### src/rtl/pipe_ctrl_pkg.sv
// Shared types and constants for the pipeline stall/flush sequencer.
package pipe_ctrl_pkg;

    localparam int REG_AW_DEF = 5;

    typedef enum logic [1:0] {
        MC_IDLE  = 2'd0,
        MC_START = 2'd1,
        MC_WAIT  = 2'd2,
        MC_DONE  = 2'd3
    } mc_state_t;

    // Full set of stage controls, ordered from the PC down to MEM/WB.
    typedef struct packed {
        logic pc_en;
        logic if_id_en;
        logic if_id_clear;
        logic id_ex_en;
        logic id_ex_clear;
        logic ex_mem_en;
        logic ex_mem_clear;
        logic mem_wb_en;
        logic mem_wb_clear;
    } pipe_ctl_t;

    localparam pipe_ctl_t CTL_OFF      = 9'b0_00_00_00_00;
    localparam pipe_ctl_t CTL_NORMAL   = 9'b1_10_10_10_10;
    localparam pipe_ctl_t CTL_MEM_HOLD = 9'b0_00_00_00_00;
    localparam pipe_ctl_t CTL_MC_STALL = 9'b0_00_00_11_10;
    localparam pipe_ctl_t CTL_BRANCH   = 9'b1_11_11_10_10;
    localparam pipe_ctl_t CTL_LOAD_USE = 9'b0_00_11_10_10;

endpackage

### src/rtl/pipe_mc_fsm.sv
// Start/done handshake sequencer for the multi-cycle EX unit (MAC/divide).
module pipe_mc_fsm
    import pipe_ctrl_pkg::*;
(
    input  logic      clk,
    input  logic      rst,
    input  logic      ex_mc_op,
    input  logic      mc_done,
    input  logic      mem_stall,
    output mc_state_t state,
    output logic      mc_start,
    output logic      mc_busy
);

    // NOTE: sequential state uses non-blocking assignments so every register
    // samples the pre-edge values regardless of statement order.
    always_ff @(posedge clk) begin
        if (rst) begin
            state    <= MC_IDLE;
            mc_start <= 1'b0;
            mc_busy  <= 1'b0;
        end else begin
            case (state)
                MC_IDLE: begin
                    if (ex_mc_op && !mem_stall) begin
                        state    <= MC_START;
                        mc_start <= 1'b1;
                        mc_busy  <= 1'b1;
                    end
                end
                MC_START: begin
                    mc_start <= 1'b0;
                    state    <= mc_done ? MC_DONE : MC_WAIT;
                end
                // A data-memory stall does not hold off completion here.
                MC_WAIT: begin
                    if (mc_done) state <= MC_DONE;
                end
                MC_DONE: begin
                    if (!mem_stall) begin
                        state   <= MC_IDLE;
                        mc_busy <= 1'b0;
                    end
                end
                default: begin
                    state    <= MC_IDLE;
                    mc_start <= 1'b0;
                    mc_busy  <= 1'b0;
                end
            endcase
        end
    end

endmodule

### src/rtl/pipeline_hazard_ctrl.sv
// Stall/flush sequencer for the 5-stage core: drives en/clear of each pipeline
// register and the PC enable. Optional perf counters under PIPE_CTRL_PERF_EN.
module pipeline_hazard_ctrl
    import pipe_ctrl_pkg::*;
#(
    parameter int REG_AW = REG_AW_DEF,
    parameter int CNT_W  = 32
) (
    input  logic              clk,
    input  logic              rst,
    input  logic [REG_AW-1:0] id_rs1,
    input  logic [REG_AW-1:0] id_rs2,
    input  logic              id_rs1_used,
    input  logic              id_rs2_used,
    input  logic [REG_AW-1:0] ex_rd,
    input  logic              ex_mem_read,
    input  logic              ex_branch_taken,
    input  logic              ex_mc_op,
    input  logic              mc_done,
    input  logic              mem_stall,
    output logic              pc_en,
    output logic              if_id_en,
    output logic              if_id_clear,
    output logic              id_ex_en,
    output logic              id_ex_clear,
    output logic              ex_mem_en,
    output logic              ex_mem_clear,
    output logic              mem_wb_en,
    output logic              mem_wb_clear,
    output logic              mc_start,
`ifdef PIPE_CTRL_PERF_EN
    output logic [CNT_W-1:0]  stall_cycles,
    output logic [CNT_W-1:0]  flush_count,
`endif
    output logic              mc_busy
);

    mc_state_t mc_state;
    logic      mc_start_q;
    logic      load_use;
    logic      mc_stall;
    logic      flush_taken;
    pipe_ctl_t ctl;

    pipe_mc_fsm u_mc_fsm (
        .clk       (clk),
        .rst       (rst),
        .ex_mc_op  (ex_mc_op),
        .mc_done   (mc_done),
        .mem_stall (mem_stall),
        .state     (mc_state),
        .mc_start  (mc_start_q),
        .mc_busy   (mc_busy)
    );

    assign load_use = ex_mem_read && (ex_rd != '0) &&
                      ((id_rs1_used && (id_rs1 == ex_rd)) ||
                       (id_rs2_used && (id_rs2 == ex_rd)));
    assign mc_stall = ex_mc_op && (mc_state != MC_DONE);

    // NOTE: ctl and flush_taken get a default before any branch, so no path
    // leaves them unassigned and no latch is inferred.
    always_comb begin
        ctl         = CTL_OFF;
        flush_taken = 1'b0;
        if (!rst) begin
            if (mem_stall) begin
                ctl = CTL_MEM_HOLD;
            end else if (mc_stall) begin
                ctl = CTL_MC_STALL;
            end else if (ex_branch_taken) begin
                // The ID instruction is squashed, so a load-use on it is moot.
                ctl         = CTL_BRANCH;
                flush_taken = 1'b1;
            end else if (load_use) begin
                ctl = CTL_LOAD_USE;
            end else begin
                ctl = CTL_NORMAL;
            end
        end
    end

    assign {pc_en, if_id_en, if_id_clear, id_ex_en, id_ex_clear,
            ex_mem_en, ex_mem_clear, mem_wb_en, mem_wb_clear} = ctl;
    assign mc_start = mc_start_q && !rst;

`ifdef PIPE_CTRL_PERF_EN
    always_ff @(posedge clk) begin
        if (rst) begin
            stall_cycles <= '0;
            flush_count  <= '0;
        end else begin
            if (!pc_en)      stall_cycles <= stall_cycles + CNT_W'(1);
            if (flush_taken) flush_count  <= flush_count + CNT_W'(1);
        end
    end
`endif

endmodule

### config.mk
export PLATFORM = ihp-sg13g2
export DESIGN_NAME = pipeline_hazard_ctrl
export DESIGN_NICKNAME = d
export VERILOG_FILES = /design/src/rtl/pipe_ctrl_pkg.sv /design/src/rtl/pipe_mc_fsm.sv /design/src/rtl/pipeline_hazard_ctrl.sv
export SDC_FILE = /design/constraint.sdc
export NUM_CORES = 1
export LEC_CHECK = 0
export ABC_AREA = 1
export BUFFER_PORTS_ARGS = -buffer_cell sg13g2_buf_2
export CORE_AREA = 18 18 81 84
export CTS_BUF_LIST = sg13g2_buf_4 sg13g2_buf_8 sg13g2_buf_16
export DETAILED_ROUTE_END_ITERATION = 12
export DIE_AREA = 0 0 99 102
export PLACE_DENSITY = 0.55
export SYNTH_ARGS = -nofsm -noshare
export SYNTH_HDL_FRONTEND = slang
export SYNTH_SLANG_ARGS = --single-unit
### constraint.sdc
create_clock -name clk -period 0.8 [get_ports clk]
set_input_delay 0.12 -clock clk [delete_from_list [all_inputs] [get_ports clk]]
set_output_delay 0.12 -clock clk [all_outputs]
set_load 0.01 [all_outputs]
==> summary.md, run 1 <==
| Metric | Value |
|---|---|
| WL/cell | `between 15 and 20 um` |
| Least-Margin Pin Slew | `roughly 160 ps` |
| Placed insts | `between 100 and 150` |
| Reg2reg setup slack | `~60 ps` |
| FF+latch area | `about 200 um^2` |
| Minimum clock period | `907 ps` |
| Hold Path Class | `input pin to flip-flop` |
| Fillers | `about 300` |
| Clk slew on worst S/H paths | `30 ps` |
| Max-fanout violation count | `0` |
| Reg2Reg Depth | `4` |
| Worst-path maximum fanout | `3` |
| Root buf cell | `buf_4` |
| Final Cell Area | `~1300 um^2` |
| FMAX | `1100 MHz` |
| R2r startpoint | `u_mc_fsm.state[1]$_SDFFE_PP0P_` |
| Crit path capture type | `output pin` |
| Biggest cell delay along the critical path | `~180 ps` |
| P_leak | `between 150 and 200 nW` |
| Post-Syn Area | `roughly 820 um^2` |
| Setup TNS | `-461 ps` |
| Row Count | `17` |
| Buf/Inv on CP | `3` |
| PnR worst setup slack | `-107 ps` |
| P_sw | `0.000151 W` |
| Area of the die | `10100 um^2` |
| DRT iter0 DRCs | `45` |
| Sequential share of power | `0.448` |
| Grt ovf | `0` |
| Antenna cells | `0` |
| Fin. Hold Viols | `0` |
| Vias | `approximately 560` |
| Ys flop type | `dfrbpq_1` |
| Mapped Avg Cell Area | `~11 um^2` |
| Core area | `approximately 4000 um^2` |
| Top Ports | `35` |
| Non-Filler Instances | `between 100 and 150` |
| Drt drc | `0` |
| Multi-input logic area | `approximately 510 um^2` |
| Headroom to the max-slew limit | `0.936` |
| First-pass GRT wire length | `between 3000 and 4000 um` |
| Maximum vdd ir drop | `a little over 4000 uV` |
| RSZ-0062 raised after global routing | `true` |
| Crit-path cells | `nand2_2, inv_2, o21ai_1, inv_2, nand3_1, nand2_1, buf_2` |
| Die X-Extent | `between 90 and 100 um` |
| Worst setup SP type | `flip-flop` |
| Worst hold path depth | `3` |
| Vias in the first global route | `about 590` |
| CTS tree | `done` |
| Post-synthesis sequential area ratio | `0.238` |
| Initial Util | `0.205` |
| Clk sink count | `4` |
| Max_cap viols | `0` |
| Reg2reg end | `u_mc_fsm.state[0]$_SDFFE_PP0P_` |
| Routed Antenna Nets | `0` |
| Port Buffer Count | `33` |
| Share of cells above drive strength 1 | `0.480` |
| Critical Path Stages | `7` |
| Vias per inst | `between 4 and 5` |
| Crit-path slowest cell | `dfrbpq_2` |
| Placed cell area | `~1200 um^2` |
| CTS buffer count | `3` |
| Power per cell area | `between 500 and 600 nW/um^2` |
| Hold_sp | `ex_mc_op` |
| Clock Skews | `approximately 0.64 ps` |
| Layout Nets | `149` |
| Power share of the combinational group | `0.267` |
| Critical Path RT | `between 600 and 700 ps` |
| Post-DP HPWL | `a little over 2000 um` |
| DIE HEIGHT | `between 100 and 150 um` |
| Setup violations, final | `6` |
| Worst hold endpoint | `u_mc_fsm.mc_start$_SDFFE_PP0P_` |
| Mapped Cells | `between 70 and 80` |
| Area growth, synth to finish | `53.6%` |
| CTS Hold Buffers Added | `0` |
| Tcrit/Tclk final | `1.13` |
| Sw frac | `0.226` |
| Top delay family on crit path | `flip-flops` |
| Seq cells post-synth | `4` |
| Synth Warn # | `1` |
| Slew Viols, Final | `0` |
| Failing checks | `negative setup slack` |
| Status | `finished, violations left` |
| Clock latency on the worst-skew pair | `approximately 150 ps` |
| Clock power share | `0.285` |
| Total detailed-routing wirelength | `about 2300 um` |
| Crit path DAT | `just under 800 ps` |
| Crit path top cell by count | `inv_2` |
| H-tree levels | `1` |
| Crit Path Category | `flip-flop to output pin` |
| GPL Wtd Cong | `between 0.5 and 0.6` |
| Largest net degree at the start of global routing | `5` |
| Internal | `slightly above 0.0005 W` |
| Initial antenna violation count | `0` |
| Synth cell types | `19` |
| Gr usage total | `0.0318` |
| WHS | `207 ps` |
| CTS max path bufs | `2` |
| First drt pass iteration count | `4` |
| # Taps | `0` |
registers in the layout, indices dropped and copies added, names as in the netlist:
name,count
u_mc_fsm.mc_start,1
u_mc_fsm.mc_busy,1
u_mc_fsm.state,2
cell usage after synthesis, drive strengths merged (2+ instances only):
cell type / count / share of area
dfrbpq: 4 / 0.24
nor4: 2 / 0.026
buf: 3 / 0.026
nand3: 3 / 0.033
o21ai: 5 / 0.055
inv: 14 / 0.11
xor2: 4 / 0.071
nor2: 10 / 0.10
a21oi: 5 / 0.055
nand2: 19 / 0.20
nand2b: 3 / 0.033
power by group through the flow:
stage | logic, W | clock network, W | registers [W]
after floorplan | 0.0000816 | 0 | 0.000301
after global placement | 0.000168 | 0 | 0.000300
after detailed placement | 0.000171 | 0 | 0.000300
after CTS | 0.000175 | 0.000192 | 0.000300
after global routing | 0.000200 | 0.000209 | 0.000301
final | 0.000178 | 0.000190 | 0.000300
final cells by class:
type / count / area share
clock buffer: 3 / 0.0345
inverter: 14 / 0.0733
multi-input combinational: 53 / 0.405
sequential: 4 / 0.158
tie: 5 / 0.0287
timing repair buffer: 44 / 0.300
through the flow:
| step | total power, W | util | setup WS [ps] |
|---|---|---|---|
| 4_1_cts | 0.000667 | 0.310 | -140 |
| 3_3_place_gp | 0.000468 | 0.294 | -49.8 |
| 3_5_place_dp | 0.000471 | 0.294 | -46.9 |
| 5_1_grt | 0.000709 | 0.315 | -187 |
| 2_1_floorplan | 0.000382 | - | 50.7 |
| 6_report | 0.000669 | 0.315 | -107 |
cell usage in the layout (no fill, tap or decap):
master	count
a21oi_1	3
a21oi_2	2
buf_1	11
buf_2	33
buf_4	3
dfrbpq_1	2
dfrbpq_2	2
inv_1	7
inv_2	6
inv_4	1
nand2_1	10
nand2_2	9
nand2b_1	3
nand3_1	3
nand3b_1	1
nor2_1	7
nor2_2	3
nor2b_1	1
nor4_1	2
o21ai_1	5
tiehi	4
tielo	1
xor2_1	4
timing repair:
| item | in CTS | in global routing |
|---|---|---|
| resized for setup | 3 | 2 |
| pin swaps | 1 | 7 |
| setup buffers | 2 | 1 |
| endpoints found under the setup margin | 6 | 8 |
worst min-delay path: stages:
cell and delay (ps):
buf_2 60, nand3b_1 80, a21oi_1 70
per-layer routing:
layer | up-vias | track usage | wire length, um
Metal2 | 229 | 0.0757 | 1240
Metal5 | - | 0 | 0
Metal3 | 2 | 0.0535 | 1060
Metal4 | 0 | 0 | 6
Metal1 | 324 | - | -
how the worst max path moves through the flow:
stage,slack (ps),start,end
floorplan,50,u_mc_fsm.state[1]$_SDFFE_PP0P_,pc_en
global placement,-50,ex_rd[3],if_id_en
detailed placement,-50,ex_rd[3],pc_en
CTS,-140,u_mc_fsm.state[0]$_SDFFE_PP0P_,id_ex_clear
global route,-190,u_mc_fsm.state[1]$_SDFFE_PP0P_,id_ex_clear
finish,-110,u_mc_fsm.state[1]$_SDFFE_PP0P_,id_ex_clear
cell families (layout without fill, tap and decap cells):
logic type | Yosys count | in the layout | share of synthesized area
AO/OA/AOI/OAI | 10 | 10 | 0.110
XOR/XNOR | 4 | 4 | 0.0706
buffers and inverters | 17 | 61 | 0.139
flip-flops | 4 | 4 | 0.238
other | 2 | 5 | 0.0177
AND/OR/NAND/NOR | 39 | 39 | 0.424
No activity file was read; power rests on OpenSTA's default activity.
==> inputs of run 2 (changes only) <==
--- a/config.mk
+++ b/config.mk
@@ -12,6 +12,7 @@
 export DETAILED_ROUTE_END_ITERATION = 12
 export DIE_AREA = 0 0 99 102
 export PLACE_DENSITY = 0.55
+export SETUP_SLACK_MARGIN = 0.05
 export SYNTH_ARGS = -nofsm -noshare
 export SYNTH_HDL_FRONTEND = slang
 export SYNTH_SLANG_ARGS = --single-unit
==> run 2 against run 1 <==
Compared with the run above:
- first-iteration DRC count decreased by 16%
- the flow still finishes with violations (negative setup slack)
- largest cell class unchanged
- hold slack improved by 4.5 ps
- critical path type unchanged
- design area grew 4.0%
- maximum frequency decreased by 0.12%
- core utilization up 1.3 points
==> summary.md, run 2 (synthesized netlist as in run 1, its figures left out) <==
| Metric | Value |
|---|---|
| PnR worst setup slack | `-108 ps (was -107 ps)` |
| CTS tree | `done (unchanged)` |
| CTS Hold Buffers Added | `0 (unchanged)` |
| First drt pass iteration count | `4 (unchanged)` |
| Grt ovf | `0 (unchanged)` |
| Clk slew on worst S/H paths | `30 ps (about the same)` |
| H-tree levels | `1 (unchanged)` |
| Crit Path Category | `flip-flop to output pin (unchanged)` |
| Crit path capture type | `output pin (unchanged)` |
| Sequential share of power | `0.441 (was 0.448)` |
| Clock power share | `0.280 (was 0.285)` |
| Max-fanout violation count | `0 (unchanged)` |
| DIE HEIGHT | `102 um (unchanged)` |
| Clock latency on the worst-skew pair | `150 ps (about the same)` |
| Most frequent cells in the layout | `buf_2 (34), buf_1 (12), nand2_1 (10) (was buf_2 (33), buf_1 (11), nand2_1 (10))` |
| Biggest register | `u_mc_fsm.state (unchanged)` |
| Worst hold endpoint | `u_mc_fsm.mc_start$_SDFFE_PP0P_ (unchanged)` |
| Regs by FF count | `u_mc_fsm.state (2), u_mc_fsm.mc_busy (1), u_mc_fsm.mc_start (1) (unchanged)` |
| Antenna cells | `0 (unchanged)` |
| Max_cap viols | `0 (unchanged)` |
| CTS buffer count | `3 (unchanged)` |
| Least-Margin Pin Slew | `161 ps (about the same)` |
| Layout Nets | `152 (was 149)` |
| Worst-path maximum fanout | `3 (unchanged)` |
| Maximum vdd ir drop | `4000 uV (was 4060 uV)` |
| Top Ports | `35 (unchanged)` |
| Clk sink count | `4 (unchanged)` |
| Tcrit/Tclk final | `1.13 (about the same)` |
| Area of the die | `10100 um^2 (unchanged)` |
| First-pass GRT wire length | `3610 um (was 3460 um)` |
| RSZ-0062 raised after global routing | `true (unchanged)` |
| Post-DP HPWL | `2030 um (unchanged)` |
| FF+latch area | `200 um^2 (unchanged)` |
| Die X-Extent | `99 um (unchanged)` |
| R2r startpoint | `u_mc_fsm.state[1]$_SDFFE_PP0P_ (unchanged)` |
| Core area | `4010 um^2 (unchanged)` |
| Power share of the combinational group | `0.279 (was 0.267)` |
| Initial Util | `0.205 (unchanged)` |
| Gr busiest metal | `Metal2 (unchanged)` |
| Vias per inst | `4.54 (was 4.51)` |
| Port Buffer Count | `33 (unchanged)` |
| Status | `finished, violations left (unchanged)` |
| Minimum clock period | `908 ps (was 907 ps)` |
| Worst hold path depth | `3 (unchanged)` |
| FMAX | `1100 MHz (about the same)` |
| Reg2reg end | `u_mc_fsm.state[0]$_SDFFE_PP0P_ (unchanged)` |
| Slew Viols, Final | `0 (unchanged)` |
| Wl on Metal2 | `1280 um (was 1240 um)` |
| Gr usage total | `0.0331 (was 0.0318)` |
| Root buf cell | `buf_4 (unchanged)` |
| Leading cell type in the layout, fill and taps excluded | `buf_2 (unchanged)` |
| GRT Metal2 Usage | `0.0804 (was 0.0757)` |
| GR Util Metal4 | `0 (unchanged)` |
| Power per cell area | `518 nW/um^2 (was 530 nW/um^2)` |
| Largest register FFs | `2 (unchanged)` |
| Grt Metal3 use | `0.0543 (was 0.0535)` |
| Worst setup SP type | `flip-flop (unchanged)` |
| Hold Path Class | `input pin to flip-flop (unchanged)` |
| Headroom to the max-slew limit | `0.936 (about the same)` |
| Crit path DAT | `790 ps (about the same)` |
| Fillers | `301 (was 304)` |
| Total detailed-routing wirelength | `2360 um (was 2310 um)` |
| DRT iter0 DRCs | `38 (was 45)` |
| GPL Wtd Cong | `0.524 (unchanged)` |
| Placed insts | `117 (unchanged)` |
| Critical Path RT | `680 ps (about the same)` |
| Drt drc | `0 (unchanged)` |
| Reg2reg setup slack | `10 ps (was 60 ps)` |
| Row Count | `17 (unchanged)` |
| WL/cell | `18.7 um (was 18.8 um)` |
| Share of cells above drive strength 1 | `0.492 (was 0.480)` |
| Vias in the first global route | `610 (was 594)` |
| Largest net degree at the start of global routing | `5 (unchanged)` |
| Sw frac | `0.226 (about the same)` |
| Clock Skews | `0.637 ps (was 0.636 ps)` |
| Fin. Hold Viols | `0 (unchanged)` |
| WL Metal3 | `1070 um (was 1060 um)` |
| P_sw | `0.000154 W (was 0.000151 W)` |
| Initial antenna violation count | `0 (unchanged)` |
| Setup TNS | `-516 ps (was -461 ps)` |
| Failing checks | `negative setup slack (unchanged)` |
| Vias | `572 (was 555)` |
| Non-Filler Instances | `126 (was 123)` |
| Routed Antenna Nets | `0 (unchanged)` |
| Internal | `0.000526 W (was 0.000517 W)` |
| Setup violations, final | `6 (unchanged)` |
| Area growth, synth to finish | `59.8% (was 53.6%)` |
| Reg2Reg Depth | `5 (was 4)` |
| Metal4 wire length | `15 um (was 6 um)` |
| # Taps | `0 (unchanged)` |
| CTS max path bufs | `2 (unchanged)` |
| Multi-input logic area | `523 um^2 (was 512 um^2)` |
| P_leak | `171 nW (was 174 nW)` |
| Hold_sp | `ex_mc_op (unchanged)` |
==> run 2: cell types whose count changed in the layout (fill, tap and decap cells not counted) <==
cell    delta
buf_1      +1
nor4_1     -1
buf_2      +1
buf_8      +1
nor4_2     +1
==> run 2: how the worst max path moves through the flow <==
stage	startpoint	end	slack [ps]	cells after the start
2_1_floorplan	u_mc_fsm.state[1]$_SDFFE_PP0P_	pc_en	50	5
3_3_place_gp	ex_rd[3]	if_id_en	-50	6
3_5_place_dp	ex_rd[3]	pc_en	-50	6
4_1_cts	u_mc_fsm.state[0]$_SDFFE_PP0P_	id_ex_clear	-140	7
5_1_grt	u_mc_fsm.state[1]$_SDFFE_PP0P_	id_ex_clear	-190	7
6_report	u_mc_fsm.state[1]$_SDFFE_PP0P_	id_ex_clear	-110	7
==> run 2: what timing repair did <==
item,in CTS,in global routing
setup buffers,4,2
hold endpoints to repair,0,0
gates resized for setup,5,4
pin swaps,2,7
setup endpoints to repair,6,9
==> run 2: metal layers <==
| metal | share of wire | vias up |
|---|---|---|
| Metal5 | 0 | - |
| Metal2 | 0.54 | 237 |
| Metal3 | 0.45 | 6 |
| Metal4 | 0.0064 | 0 |
| Metal1 | - | 329 |
==> run 2: power groups by stage <==
stage	clock network [W]	logic (W)	registers, W
6_report	0.000190	0.000190	0.000300
5_1_grt	0.000209	0.000212	0.000301
4_1_cts	0.000192	0.000178	0.000300
3_5_place_dp	0	0.000171	0.000300
3_3_place_gp	0	0.000168	0.000300
2_1_floorplan	0	0.0000816	0.000301
==> run 2: area by class of cell <==
class                           count  area share
Multi-Input combinational cell     53       0.398
Sequential cell                     4       0.152
Clock buffer                        3      0.0331
Tie cell                            5      0.0276
Timing Repair Buffer               47       0.319
Inverter                           14      0.0704
==> run 2: through the flow <==
step / worst slack [ps] / util / area [um^2] / hold slack (ps) / power, W
after global placement: -49.8 / 0.294 / 1180 / 291 / 0.000468
after detailed placement: -46.9 / 0.294 / 1180 / 298 / 0.000471
after floorplan: 50.7 / - / 844 / 173 / 0.000382
after global routing: -188 / 0.328 / 1310 / 240 / 0.000722
after CTS: -140 / 0.317 / 1270 / 197 / 0.000669
final: -108 / 0.328 / 1310 / 211 / 0.000681
==> run 2: worst max-delay path, cell delays in order, from the launching register on <==
cell	delay, ps
dfrbpq_2	180
nand2_2	40
inv_2	30
o21ai_1	130
inv_2	60
nand3_1	40
nand2_1	60
buf_2	80
==> inputs of run 3 (changes only) <==
--- a/config.mk
+++ b/config.mk
@@ -7,10 +7,11 @@
 export LEC_CHECK = 0
 export ABC_AREA = 1
 export BUFFER_PORTS_ARGS = -buffer_cell sg13g2_buf_2
-export CORE_AREA = 18 18 81 84
+export CAP_MARGIN = 15
+export CORE_AREA = 20 20 83 86
 export CTS_BUF_LIST = sg13g2_buf_4 sg13g2_buf_8 sg13g2_buf_16
 export DETAILED_ROUTE_END_ITERATION = 12
-export DIE_AREA = 0 0 99 102
+export DIE_AREA = 0 0 103 106
 export PLACE_DENSITY = 0.55
 export SETUP_SLACK_MARGIN = 0.05
 export SYNTH_ARGS = -nofsm -noshare
==> run 3 against run 2 <==
Compared with the run above:
- the run still ends with negative setup slack unresolved
- largest cell class unchanged
- core utilization rose by 0.75 points
- maximum frequency rose by 0.64%
- sequential cell count did not move
- design area fell by 3.7%
- non-clock buffer count fell by 3
- routed wire length rose by 0.34%
- power fell by 2.4%
- die area rose by 8.1%
- final cell count fell by 2.4%
- critical path depth did not move
- setup slack improved by 5.8 ps
- critical endpoint unchanged
- global-route usage fell by 0.24 points
==> summary.md, run 3 (synthesized netlist as in run 1, its figures left out) <==
| Metric | Value |
|---|---|
| Minimum clock period | `902 ps (was 908 ps)` |
| Tcrit/Tclk final | `1.13 (about the same)` |
| Clock latency on the worst-skew pair | `150 ps (about the same)` |
| Biggest register | `u_mc_fsm.state (unchanged)` |
| Row Count | `16 (was 17)` |
| Routed Antenna Nets | `0 (unchanged)` |
| Worst setup SP type | `flip-flop (unchanged)` |
| WL Metal3 | `1180 um (was 1070 um)` |
| Metal4 wire length | `18 um (was 15 um)` |
| Layout Nets | `149 (was 152)` |
| Clk sink count | `4 (unchanged)` |
| Crit-path slowest cell | `dfrbpq_2 (unchanged)` |
| Power per cell area | `525 nW/um^2 (was 518 nW/um^2)` |
| WL/cell | `19.2 um (was 18.7 um)` |
| Clock Skews | `0.0826 ps (was 0.637 ps)` |
| Headroom to the max-slew limit | `0.943 (was 0.936)` |
| Die X-Extent | `103 um (was 99 um)` |
| CTS tree | `done (unchanged)` |
| Crit path capture type | `output pin (unchanged)` |
| Buf/Inv on CP | `3 (unchanged)` |
| First drt pass iteration count | `4 (unchanged)` |
| Maximum vdd ir drop | `5090 uV (was 4000 uV)` |
| Share of cells above drive strength 1 | `0.472 (was 0.492)` |
| First-pass GRT wire length | `3500 um (was 3610 um)` |
| Sequential share of power | `0.449 (was 0.441)` |
| Non-Filler Instances | `123 (was 126)` |
| Vias per inst | `4.46 (was 4.54)` |
| Largest net degree at the start of global routing | `5 (unchanged)` |
| CTS buffer count | `3 (unchanged)` |
| Hold Path Class | `input pin to flip-flop (unchanged)` |
| Gr usage total | `0.0306 (was 0.0331)` |
| Initial Util | `0.218 (was 0.205)` |
| WHS | `194 ps (was 211 ps)` |
| P_leak | `163 nW (was 171 nW)` |
| Antenna cells | `0 (unchanged)` |
| Worst Setup SP | `u_mc_fsm.state[0]$_SDFFE_PP0P_ (was u_mc_fsm.state[1]$_SDFFE_PP0P_)` |
| Grt ovf | `0 (unchanged)` |
| Area growth, synth to finish | `53.9% (was 59.8%)` |
| CTS max path bufs | `2 (unchanged)` |
| Largest register FFs | `2 (unchanged)` |
| PnR worst setup slack | `-102 ps (was -108 ps)` |
| Top delay family on crit path | `flip-flops (unchanged)` |
| RSZ-0062 raised after global routing | `true (unchanged)` |
| # Taps | `0 (unchanged)` |
| Leading cell type in the layout, fill and taps excluded | `buf_2 (unchanged)` |
| Top Ports | `35 (unchanged)` |
| Clock power share | `0.285 (was 0.280)` |
| DRT iter0 DRCs | `10 (was 38)` |
| Root buf cell | `buf_4 (unchanged)` |
| Max-fanout violation count | `0 (unchanged)` |
| Crit Path Category | `flip-flop to output pin (unchanged)` |
| Max_cap viols | `0 (unchanged)` |
| Sw frac | `0.222 (was 0.226)` |
| Crit-path cells | `nand2_2, inv_2, o21ai_1, inv_2, nand2_1, nand2_1, buf_2 (was nand2_2, inv_2, o21ai_1, inv_2, nand3_1, nand2_1, buf_2)` |
| Status | `finished, violations left (unchanged)` |
| R2r startpoint | `u_mc_fsm.state[1]$_SDFFE_PP0P_ (unchanged)` |
| Drt drc | `0 (unchanged)` |
| Internal | `0.000516 W (was 0.000526 W)` |
| Clk slew on worst S/H paths | `30 ps (about the same)` |
| Placed insts | `117 (unchanged)` |
| P_sw | `0.000148 W (was 0.000154 W)` |
| Port Buffer Count | `33 (unchanged)` |
| GPL Wtd Cong | `0.549 (was 0.524)` |
| Vias | `549 (was 572)` |
| DIE HEIGHT | `106 um (was 102 um)` |
| Worst-path maximum fanout | `3 (unchanged)` |
| Fin util | `0.335 (was 0.328)` |
| Biggest cell delay along the critical path | `180 ps (about the same)` |
| Power share of the combinational group | `0.267 (was 0.279)` |
| Regs by FF count | `u_mc_fsm.state (2), u_mc_fsm.mc_busy (1), u_mc_fsm.mc_start (1) (unchanged)` |
| Area of the die | `10900 um^2 (was 10100 um^2)` |
| Initial antenna violation count | `0 (unchanged)` |
| FMAX | `1110 MHz (was 1100 MHz)` |
| Wl on Metal2 | `1170 um (was 1280 um)` |
| Hold_sp | `ex_mc_op (unchanged)` |
| Failing checks | `negative setup slack (unchanged)` |
| Core area | `3770 um^2 (was 4010 um^2)` |
| Setup violations, final | `6 (unchanged)` |
| Most frequent cells in the layout | `buf_2 (34), nand2_1 (11), buf_1 (10) (was buf_2 (34), buf_1 (12), nand2_1 (10))` |
| H-tree levels | `1 (unchanged)` |
| Total detailed-routing wirelength | `2370 um (was 2360 um)` |
| Fin. Hold Viols | `0 (unchanged)` |
| Slew Viols, Final | `0 (unchanged)` |
| Vias in the first global route | `574 (was 610)` |
| Crit path DAT | `780 ps (was 790 ps)` |
| Least-Margin Pin Slew | `142 ps (was 161 ps)` |
| Pre-CTS setup slack | `-54.1 ps (was -46.9 ps)` |
| Critical Path RT | `680 ps (about the same)` |
| Post-DP HPWL | `2160 um (was 2030 um)` |
## run 3: worst paths after layout
kind / endpoint / slack, ps / cells after the start
worst min register to register: u_mc_fsm.mc_start$_SDFFE_PP0P_ / 300 / 2
worst max register to register: u_mc_fsm.mc_busy$_SDFFE_PP0P_ / 110 / 4
worst max-delay path: id_ex_clear / -100 / 7
worst min-delay path: u_mc_fsm.mc_start$_SDFFE_PP0P_ / 190 / 3
## run 3: routing by layer
layer	track usage	share of wire	vias to the layer above
Metal1	-	-	324
Metal2	0.0685	0.49	219
Metal3	0.0556	0.50	6
Metal4	0	0.0076	0
Metal5	0	0	-
## run 3: worst reg2reg max path, stage by stage (launching register included)
cell and delay [ps]:
dfrbpq_1 180, buf_2 80, nor2_2 50, nand3b_1 150, a21oi_1 90
## run 3: final cells by class
class	count	area [um^2]
repair buffers	44	381
multi-input cells	53	513
inverters	14	92.5
clock buffers	3	43.5
flip-flops and latches	4	198
tie cells	5	36.3
fillers	262	2510
## run 3: metrics by stage
stage          setup TNS (ps)  power (W)  instance area (um^2)
2_1_floorplan               0   0.000382                   844
3_3_place_gp             -146   0.000470                  1180
3_5_place_dp             -117   0.000472                  1180
4_1_cts                  -499   0.000667                  1230
5_1_grt                  -802   0.000702                  1260
6_report                 -413   0.000664                  1260
## run 3: what timing repair did
item	4_1_cts	5_1_grt
pin swaps	2	5
setup buffers	1	2
resized for setup	1	3
hold buffers	0	0
endpoints found under the setup margin	6	9
## run 3: power by group through the flow
stage               clock, W  combinational [W]  sequential (W)
floorplan                  0          0.0000816        0.000301
CTS                 0.000193           0.000175        0.000298
global placement           0           0.000170        0.000300
detailed placement         0           0.000172        0.000300
global route        0.000205           0.000198        0.000299
finish              0.000189           0.000177        0.000298
